<file path="src/rtl/ssb_pkg.sv">
// SSB grid constants and demapper FSM state type.
package ssb_pkg;

  localparam int SSB_SC           = 240;
  localparam int SSS_START        = 56;
  localparam int SSS_LEN          = 127;
  localparam int SSS_END          = SSS_START + SSS_LEN - 1;
  localparam int PBCH_RE          = 432;
  localparam int PBCH_SB_LO_END   = 47;
  localparam int PBCH_SB_HI_START = 192;

  typedef enum logic [1:0] {
    IDLE,
    PBCH_SYM,
    SSS_SYM
  } demap_state_t;

endpackage

</file>
<file path="src/rtl/axis_fifo_fwft.sv">
// First-word-fall-through AXI-stream FIFO; drop flags a write lost to full.
module axis_fifo_fwft #(
  parameter int DW    = 32,
  parameter int DEPTH = 16
) (
  input  logic          clk_i,
  input  logic          reset_i,
  input  logic          wr_en,
  input  logic [DW-1:0] wr_data,
  output logic          drop,
  output logic [DW-1:0] m_tdata,
  output logic          m_tvalid,
  input  logic          m_tready
);

  localparam int AW = $clog2(DEPTH);

  logic [DW-1:0] mem [DEPTH];
  logic [AW-1:0] wr_ptr;
  logic [AW-1:0] rd_ptr;
  logic [AW:0]   count;
  logic          full;
  logic          do_rd;
  logic          do_wr;

  assign full     = count == (AW+1)'(DEPTH);
  assign m_tvalid = count != '0;
  assign do_rd    = m_tvalid & m_tready;
  // A read in the same cycle frees the slot, so full+read still accepts.
  assign do_wr    = wr_en & (~full | do_rd);
  assign drop     = wr_en & ~do_wr;
  assign m_tdata  = m_tvalid ? mem[rd_ptr] : '0;

  always_ff @(posedge clk_i) begin
    if (do_wr) mem[wr_ptr] <= wr_data;
  end

  always_ff @(posedge clk_i or posedge reset_i) begin
    if (reset_i) begin
      wr_ptr <= '0;
      rd_ptr <= '0;
      count  <= '0;
    end else begin
      if (do_wr)
        wr_ptr <= (wr_ptr == AW'(DEPTH-1)) ? '0 : wr_ptr + 1'b1;
      if (do_rd)
        rd_ptr <= (rd_ptr == AW'(DEPTH-1)) ? '0 : rd_ptr + 1'b1;
      count <= count + (AW+1)'(do_wr) - (AW+1)'(do_rd);
    end
  end

endmodule

</file>
<file path="src/rtl/ssb_demapper.sv">
// SSB resource-element demapper: SSS and PBCH REs to buffered AXI streams.
// PBCH path is built only when SSB_DEMAPPER_PBCH_EN is defined.
module ssb_demapper
  import ssb_pkg::*;
#(
  parameter int FFT_LEN    = 256,
  parameter int IN_DW      = 32,
  parameter int FIFO_DEPTH = 16
) (
  input  logic             clk_i,
  input  logic             reset_i,
  input  logic [IN_DW-1:0] s_axis_in_tdata,
  input  logic             s_axis_in_tvalid,
  input  logic             s_axis_in_tlast,
  input  logic             SSS_valid_i,
  input  logic             PBCH_valid_i,
  output logic [IN_DW-1:0] m_axis_sss_tdata,
  output logic             m_axis_sss_tvalid,
  input  logic             m_axis_sss_tready,
  output logic             m_axis_sss_tlast,
  output logic [IN_DW-1:0] m_axis_pbch_tdata,
  output logic             m_axis_pbch_tvalid,
  input  logic             m_axis_pbch_tready,
  output logic             m_axis_pbch_tlast,
  output logic [9:0]       m_axis_pbch_tuser,
  output logic             overflow_o
);

  localparam int OFS = (FFT_LEN - SSB_SC) / 2;

  demap_state_t state;
  demap_state_t mode;
  logic [7:0]   bin_cnt;
  logic [7:0]   k;
  logic [1:0]   sym_cnt;
  logic [1:0]   eff_cnt;
  logic         prev_sss;
  logic         in_ssb;
  logic         last_bin;
  logic         cls_sss;
  logic         cls_sss_last;
  logic         cls_pbch;
  logic         cls_pbch_last;
  logic [1:0]   cls_sym;

  logic             st_sss_we;
  logic             st_sss_last;
  logic [IN_DW-1:0] st_data;
  logic             sss_drop;
  logic             pbch_drop;

  always_comb begin
    mode = state;
    if (state == IDLE) begin
      if (SSS_valid_i)       mode = SSS_SYM;
      else if (PBCH_valid_i) mode = PBCH_SYM;
    end
    // Resync the symbol index when a PBCH symbol does not follow SSS.
    eff_cnt = sym_cnt;
    if (state == IDLE && mode == PBCH_SYM &&
        sym_cnt != 2'd0 && !prev_sss)
      eff_cnt = 2'd0;
    k        = bin_cnt - 8'(OFS);
    in_ssb   = bin_cnt >= 8'(OFS) && bin_cnt < 8'(OFS + SSB_SC);
    last_bin = s_axis_in_tlast || bin_cnt == 8'(FFT_LEN - 1);
    cls_sss       = 1'b0;
    cls_sss_last  = 1'b0;
    cls_pbch      = 1'b0;
    cls_pbch_last = 1'b0;
    cls_sym       = eff_cnt;
    unique case (1'b1)
      (mode == PBCH_SYM): begin
        cls_pbch      = in_ssb;
        cls_pbch_last = eff_cnt == 2'd2 && k == 8'(SSB_SC - 1);
      end
      (mode == SSS_SYM): begin
        cls_sym = 2'd1;
        if (in_ssb && k >= 8'(SSS_START) && k <= 8'(SSS_END)) begin
          cls_sss      = 1'b1;
          cls_sss_last = k == 8'(SSS_END);
        end
        cls_pbch = in_ssb && (k <= 8'(PBCH_SB_LO_END) ||
                              k >= 8'(PBCH_SB_HI_START));
      end
      default: ;
    endcase
  end

  always_ff @(posedge clk_i or posedge reset_i) begin
    if (reset_i) begin
      state       <= IDLE;
      bin_cnt     <= '0;
      sym_cnt     <= '0;
      prev_sss    <= 1'b0;
      st_sss_we   <= 1'b0;
      st_sss_last <= 1'b0;
      st_data     <= '0;
      overflow_o  <= 1'b0;
    end else begin
      st_sss_we   <= s_axis_in_tvalid & cls_sss;
      st_sss_last <= cls_sss_last;
      st_data     <= s_axis_in_tdata;
      overflow_o  <= overflow_o | sss_drop | pbch_drop;
      if (s_axis_in_tvalid) begin
        bin_cnt <= last_bin ? 8'd0 : bin_cnt + 8'd1;
        if (mode != IDLE) begin
          if (last_bin) begin
            state    <= IDLE;
            sym_cnt  <= (eff_cnt == 2'd2) ? 2'd0 : eff_cnt + 2'd1;
            prev_sss <= mode == SSS_SYM;
          end else begin
            state   <= mode;
            sym_cnt <= eff_cnt;
          end
        end
      end
    end
  end

  axis_fifo_fwft #(
    .DW    (IN_DW + 1),
    .DEPTH (FIFO_DEPTH)
  ) u_sss_fifo (
    .clk_i    (clk_i),
    .reset_i  (reset_i),
    .wr_en    (st_sss_we),
    .wr_data  ({st_sss_last, st_data}),
    .drop     (sss_drop),
    .m_tdata  ({m_axis_sss_tlast, m_axis_sss_tdata}),
    .m_tvalid (m_axis_sss_tvalid),
    .m_tready (m_axis_sss_tready)
  );

`ifdef SSB_DEMAPPER_PBCH_EN
  logic       st_pbch_we;
  logic       st_pbch_last;
  logic [9:0] st_user;

  always_ff @(posedge clk_i or posedge reset_i) begin
    if (reset_i) begin
      st_pbch_we   <= 1'b0;
      st_pbch_last <= 1'b0;
      st_user      <= '0;
    end else begin
      st_pbch_we   <= s_axis_in_tvalid & cls_pbch;
      st_pbch_last <= cls_pbch_last;
      st_user      <= {cls_sym, k};
    end
  end

  axis_fifo_fwft #(
    .DW    (IN_DW + 11),
    .DEPTH (FIFO_DEPTH)
  ) u_pbch_fifo (
    .clk_i    (clk_i),
    .reset_i  (reset_i),
    .wr_en    (st_pbch_we),
    .wr_data  ({st_pbch_last, st_user, st_data}),
    .drop     (pbch_drop),
    .m_tdata  ({m_axis_pbch_tlast, m_axis_pbch_tuser,
                m_axis_pbch_tdata}),
    .m_tvalid (m_axis_pbch_tvalid),
    .m_tready (m_axis_pbch_tready)
  );
`else
  logic unused_pbch;

  assign unused_pbch = ^{m_axis_pbch_tready, cls_pbch,
                         cls_pbch_last, cls_sym};
  assign pbch_drop          = 1'b0;
  assign m_axis_pbch_tdata  = '0;
  assign m_axis_pbch_tvalid = 1'b0;
  assign m_axis_pbch_tlast  = 1'b0;
  assign m_axis_pbch_tuser  = '0;
`endif

endmodule
</file>
<file path="config.mk">
export PLATFORM = asap7
export DESIGN_NAME = ssb_demapper
export DESIGN_NICKNAME = d
export VERILOG_FILES = /design/src/rtl/ssb_pkg.sv /design/src/rtl/axis_fifo_fwft.sv /design/src/rtl/ssb_demapper.sv
export SDC_FILE = /design/constraint.sdc
export NUM_CORES = 1
export LEC_CHECK = 0
export BUFFER_PORTS_ARGS = -buffer_cell BUFx3_ASAP7_75t_R
export CORE_MARGIN = 1
export CORE_UTILIZATION = 40
export CORNER = BC
export DETAILED_ROUTE_END_ITERATION = 10
export PLACE_DENSITY_LB_ADDON = 0.15
export SYNTH_ARGS = -nofsm -noshare
export SYNTH_HDL_FRONTEND = slang
export SYNTH_SLANG_ARGS = --single-unit
</file>
<file path="constraint.sdc">
# times in ps, capacitances in fF
create_clock -name clk_i -period 750 [get_ports clk_i]
set_clock_uncertainty 20 [all_clocks]
set_input_delay 150 -clock clk_i [delete_from_list [all_inputs] [get_ports clk_i]]
set_output_delay 150 -clock clk_i [all_outputs]
set_load 3 [all_outputs]
</file>
**Word-level counts from Yosys, hierarchy flattened**

Memory sizes are Yosys's and may differ from the RTL's.
Index checks and enable logic that the tools add are counted.

- Memory bits (writable): 528
- Flip-flop bits (word level): 58
- Memories: 1
- Input port bits: 40

- Reductions and logical operators: 8
- Bitwise operators: 8
- Order comparisons: 4
- Equality and inequality tests: 6
- Multiplexer cells: 14
- $add $sub $neg: 6

Memory list:

| name | words | width | read ports | clocked after Yosys merged registers in | write ports | RTL line | text |
|---|---|---|---|---|---|---|---|
| u_sss_fifo.mem | 16 | 33 | 1 | 0 | 1 | axis_fifo_fwft.sv:18 | `logic [DW-1:0] mem [DEPTH];` |

Operator list:

| operator | number |
|---|---|
| $mux 33 | 1 |
| $eq 8x8->1 const B | 2 |
| $add 4x1->4 const B | 2 |
| $add 8x1->8 const B | 1 |
| $eq 4x4->1 const B | 2 |
| $ge 8x4->1 const B | 1 |
| $ge 8x6->1 const B | 1 |
| $le 8x8->1 const B | 1 |
| $lt 8x8->1 const B | 1 |
| $mux 2 | 4 |
| $mux 4 | 2 |
| $mux 8 | 1 |
| $sub 8x4->8 const B | 1 |
| $mux 1 | 6 |
| $add 5x1->5 | 1 |
| $eq 5x5->1 const B | 1 |
| $reduce_bool 5->1 | 1 |
| $sub 5x1->5 | 1 |
| $and 1x1->1 | 4 |
| $logic_and 1x1->1 | 3 |
| $eq 2x2->1 const B | 1 |
| $logic_not 2->1 | 1 |
| $not 1->1 | 2 |
| $or 1x1->1 | 2 |
| other kinds (3) | 3 |

**Depth between registers and ports, before layout**

- Depth after elaboration: 7
- Depth in mapped cells: 9
- Mapped depth without buffers: 8

**By module**

A second synthesis with hierarchy kept.

- Cell total of the unflattened synthesis: 3,229
- Area total of the unflattened synthesis: 414.918 um2

By module, submodules not included:

| module | cells an instance | area each (um2) | times used |
|---|---|---|---|
| axis_fifo_fwft | 3,038 | 386.545 | 1 |
| ssb_demapper | 191 | 28.373 | 1 |

**Worst setup path before layout**

OpenSTA, ideal clock, no wires.

- Kind: register -> output
- From: register u_sss_fifo.count[1]
- To: output port m_axis_sss_tdata[10]
- Arrival time: 211.0 ps
- Stages on the path, launching flop included: 8
- Path slack: 369.0 ps
- Buffers on the path: 2
- Required time: 580.0 ps
- Cells stage by stage: DFFASRHQNx1 AND4x1 BUFx3 NAND2x1 AND3x1 BUFx2 OA21x2 AO221x1

- Longest elaborated chain between the ends: 2

Ends and longest elaborated chain:

| item | RTL line | text |
|---|---|---|
| start, declared | axis_fifo_fwft.sv:21 | `logic [AW:0] count;` |
| start signal, assigned | axis_fifo_fwft.sv:48 | `count <= count + (AW+1)'(do_wr) - (AW+1)'(do_rd);` |
| $reduce_bool 5->1 | axis_fifo_fwft.sv:27 | `assign m_tvalid = count != '0;` |
| net m_axis_sss_tvalid | ssb_demapper.sv:18 | `output logic m_axis_sss_tvalid,` |
| $mux 33 | axis_fifo_fwft.sv:32 | `assign m_tdata = m_tvalid ? mem[rd_ptr] : '0;` |
| end, declared | ssb_demapper.sv:17 | `output logic [IN_DW-1:0] m_axis_sss_tdata,` |

The timed path passes the listed nets, and every way through them passes these cells.

**Worst setup path in the final report**

- From: register u_sss_fifo.rd_ptr[0]
- To: output port m_axis_sss_tdata[0]

- Longest elaborated chain between the ends: 2

Ends and longest elaborated chain:

| item | RTL line | text |
|---|---|---|
| start, declared | axis_fifo_fwft.sv:20 | `logic [AW-1:0] rd_ptr;` |
| start signal, assigned | axis_fifo_fwft.sv:47 | `rd_ptr <= (rd_ptr == AW'(DEPTH-1)) ? '0 : rd_ptr + 1'b1;` |
| $mem_v2 16x33 | -- |  |
| $mux 33 | axis_fifo_fwft.sv:32 |  |

No other way between the ends.

==> summary.md <==
| Metric | Value |
|---|---|
| Worst setup EP type | `primary output` |
| Clk pin slew, worst setup/hold paths | `between 15 and 20 ps` |
| GRT overflow | `0` |
| M3 wire length | `roughly 4900 um` |
| Total wire length | `approximately 10000 um` |
| Routed length on M4 | `819 um` |
| Total GRT Usage | `approximately a tenth` |
| Number of global-route vias before repair | `about 24000` |
| Post-synthesis simple-gate area fraction | `about a fifth` |
| Adder-cell share of the synthesized area | `less than 1%` |
| IO Pins | `approximately 120` |
| Peak VDD IR | `3400 uV` |
| Xor/xnor share of the synthesized area | `0.524%` |
| Synth cell count leaders | `DFFHQNx1, AOI21x1, AND3x1` |
| Clock Latency Late Sink | `about 74 ps` |
| Share of post-route cells with drive strength above 1 | `between 20% and 30%` |
| Standard-cell rows | `about 120` |
| Die W | `33.5 um` |
| Largest family of logic cells by synthesized area | `compound AO/OA/AOI/OAI gates` |
| Largest net degree at the start of global routing | `slightly above 90` |
| Setup bufs post-CTS | `0` |
| Yosys top cell area share | `between 30% and 40%` |
| Sinks on Clock Net | `between 500 and 600` |
| Initial DRT Pass Iterations | `4` |
| Pwr Total | `roughly 3.4 mW` |
| Cts bufs inserted | `34` |
| Area grow syn2layout | `3.89%` |
| Worst hold path type | `flop to flop` |
| Worst r2r src | `st_sss_we$_DFF_PP0_` |
| IO buf count | `73` |
| Area fraction in compound gates after synthesis | `26.5%` |
| Seq/Total Area, Yosys | `44.2%` |
| Leak Pwr | `about 280 nW` |
| Worst hold slack | `approximately 16 ps` |
| DRC | `0` |
| Post-CTS Resized | `0` |
| CTS tree | `done` |
| Root buf cell | `BUFx8` |
| First-pass GRT wire length | `~15000 um` |
| Yosys reg bits | `approximately 600` |
| Max cap viols | `0` |
| Final max-slew violation count | `10` |
| Worst EP arrival | `~440 ps` |
| Failing checks | `slew limit` |
| Detail Route Antenna Nets | `0` |
| Hpwl dp | `5630 um` |
| Final Hold Viols | `0` |
| Fill cells | `4734` |
| Avg Cell Area, Syn | `0.132 um2` |
| Mapped Area | `approximately 400 um2` |
| Most common cell in the netlist | `DFFHQNx1` |
| Hold Buf Count CTS | `0` |
| Power Dens Cells | `8290 nW/um2` |
| Vias per cell | `8.21` |
| M2 WL | `around 4200 um` |
| Async SR Flop Fraction | `9.90%` |
| Synth area leader | `DFFHQNx1` |
| Final WS setup | `between 100 and 150 ps` |
| Crit Path Max Fanout | `33` |
| Nets | `about 3000` |
| CP Class | `flop to primary output` |
| ANT cells | `0` |
| Crit path launch | `u_sss_fifo.rd_ptr[0]$_DFFE_PP0P_` |
| Slew of the pin with the lowest slew margin | `325 ps` |
| Setup TNS | `0 ps` |
| Top_reg_cell synth | `DFFHQNx1` |
| Largest cells by area after synthesis | `DFFHQNx1, AOI21x1, AND3x1` |
| Max-slew headroom | `-1.51%` |
| Clock Path Buffers | `3` |
| CORE AREA | `around 990 um2` |
| Vias | `26856` |
| GP Congestion | `between 0.5 and 0.6` |
| Setup Viol. Count Final | `0` |
| Ys Warns | `1` |
| Worst setup SP type | `flop` |
| Post-synthesis cell type count | `26` |
| Fmax | `roughly 1600 MHz` |
| Wire length per cell | `3.08 um` |
| Htree depth | `2` |
| Pre-CTS WS | `216 ps` |
| CP Data Required Time | `just under 600 ps` |
| Crit share post-route | `82.0%` |
| Outcome | `finished, violations left` |
| Mapped Cells | `3024` |
| Layout Utilization | `between 40% and 50%` |
| Initial DRC count | `between 600 and 700` |
| Die Ht | `between 30 and 40 um` |
| Hold Path Origin | `u_sss_fifo.mem[14][24]$_DFFE_PP_` |
| RSZ-0062 raised after global routing | `false` |
| Final min period | `about 610 ps` |
| Initial core utilization | `between 40 and 50%` |
| Die area | `between 1000 and 1500 um2` |
[through the flow]
step                      instance area (um2)  std cells
after floorplan                           402       3124
after global placement                    399       3206
after detailed placement                  399       3209
after CTS                                 413       3270
after global routing                      413       3270
final                                     413       3270
[routing by layer]
| metal | global-route usage (%) | vias up | part of all wire, % |
|---|---|---|---|
| M4 | 2.12 | 151 | 8.1 |
| M6 | 0 | 0 | 0 |
| M5 | 1.27 | 0 | 1.7 |
| M7 | 0 | - | 0 |
| M1 | - | 9955 | - |
| M2 | 26.0 | 15411 | 41 |
| M3 | 22.0 | 1339 | 49 |
[final cells by class]
class	count	area [um2]	area share, %
Multi-Input combinational cell	1828	187	45.2
Tie cell	102	4.46	1.08
Inverter	287	12.6	3.04
Timing Repair Buffer	115	11.1	2.69
Clock inverter	11	1.18	0.286
Sequential cell	586	176	42.6
Clock buffer	50	12.8	3.09
Tap cell	291	8.49	2.05
[worst paths after layout]
kind	endpoint	slack, ps	depth (start not counted)
hold / removal	u_sss_fifo.mem[14][24]$_DFFE_PP_	16	1
max in group asynchronous	st_data[9]$_DFF_PP0_	548	3
setup / recovery	m_axis_sss_tdata[0]	135	5
min in group asynchronous	st_data[7]$_DFF_PP0_	70	2
hold reg to reg	u_sss_fifo.mem[14][24]$_DFFE_PP_	16	1
setup reg to reg	u_sss_fifo.mem[9][15]$_DFFE_PP_	294	5
[where the power goes]
part	switching [mW]	internal [mW]	total, mW
clock network	0.443	0.480	0.923
registers	0.0475	1.17	1.21
logic	0.649	0.641	1.29
total	1.14	2.29	3.43
[flip-flops by register name (all words and copies together), names as in the netlist, 2 cells and up]
name / count
u_sss_fifo.wr_ptr: 4
u_sss_fifo.mem: 528
state: 2
bin_cnt: 8
u_sss_fifo.count: 5
st_data: 32
u_sss_fifo.rd_ptr: 4
[logic make-up after synthesis]
group	after synthesis
flip-flops	586
buffers and inverters	608
AND/OR/NAND/NOR	886
other	2
adder cells (fa/ha/maj)	1
XOR/XNOR	13
AO/OA/AOI/OAI	928
[critical path, stage by stage (launching register included)]
cell	delay, ps
DFFASRHQNx1	92
NOR2x1	122
OA211x2	71
OR4x1	27
AO221x1	29
BUFx3	19
[layout by cell type, fill, tap and decap left out, types with 8 or more instances in the layout]
master and instances:
AO21x1 89, BUFx16f 33, NAND2x2 14, NOR2x1 38
INVx3 8, AND3x1 382, INVx1 285, OA211x2 232
OR3x1 8, AND2x2 108, DFFHQNx1 528, TIEHIx1 58
NAND2x1 285, OA21x2 96, OR4x1 37, AO221x1 34
BUFx6f 10, BUFx3 102, TIELOx1 44, DFFASRHQNx1 58
AOI21x1 470
Power figures use the tool's default switching activity.
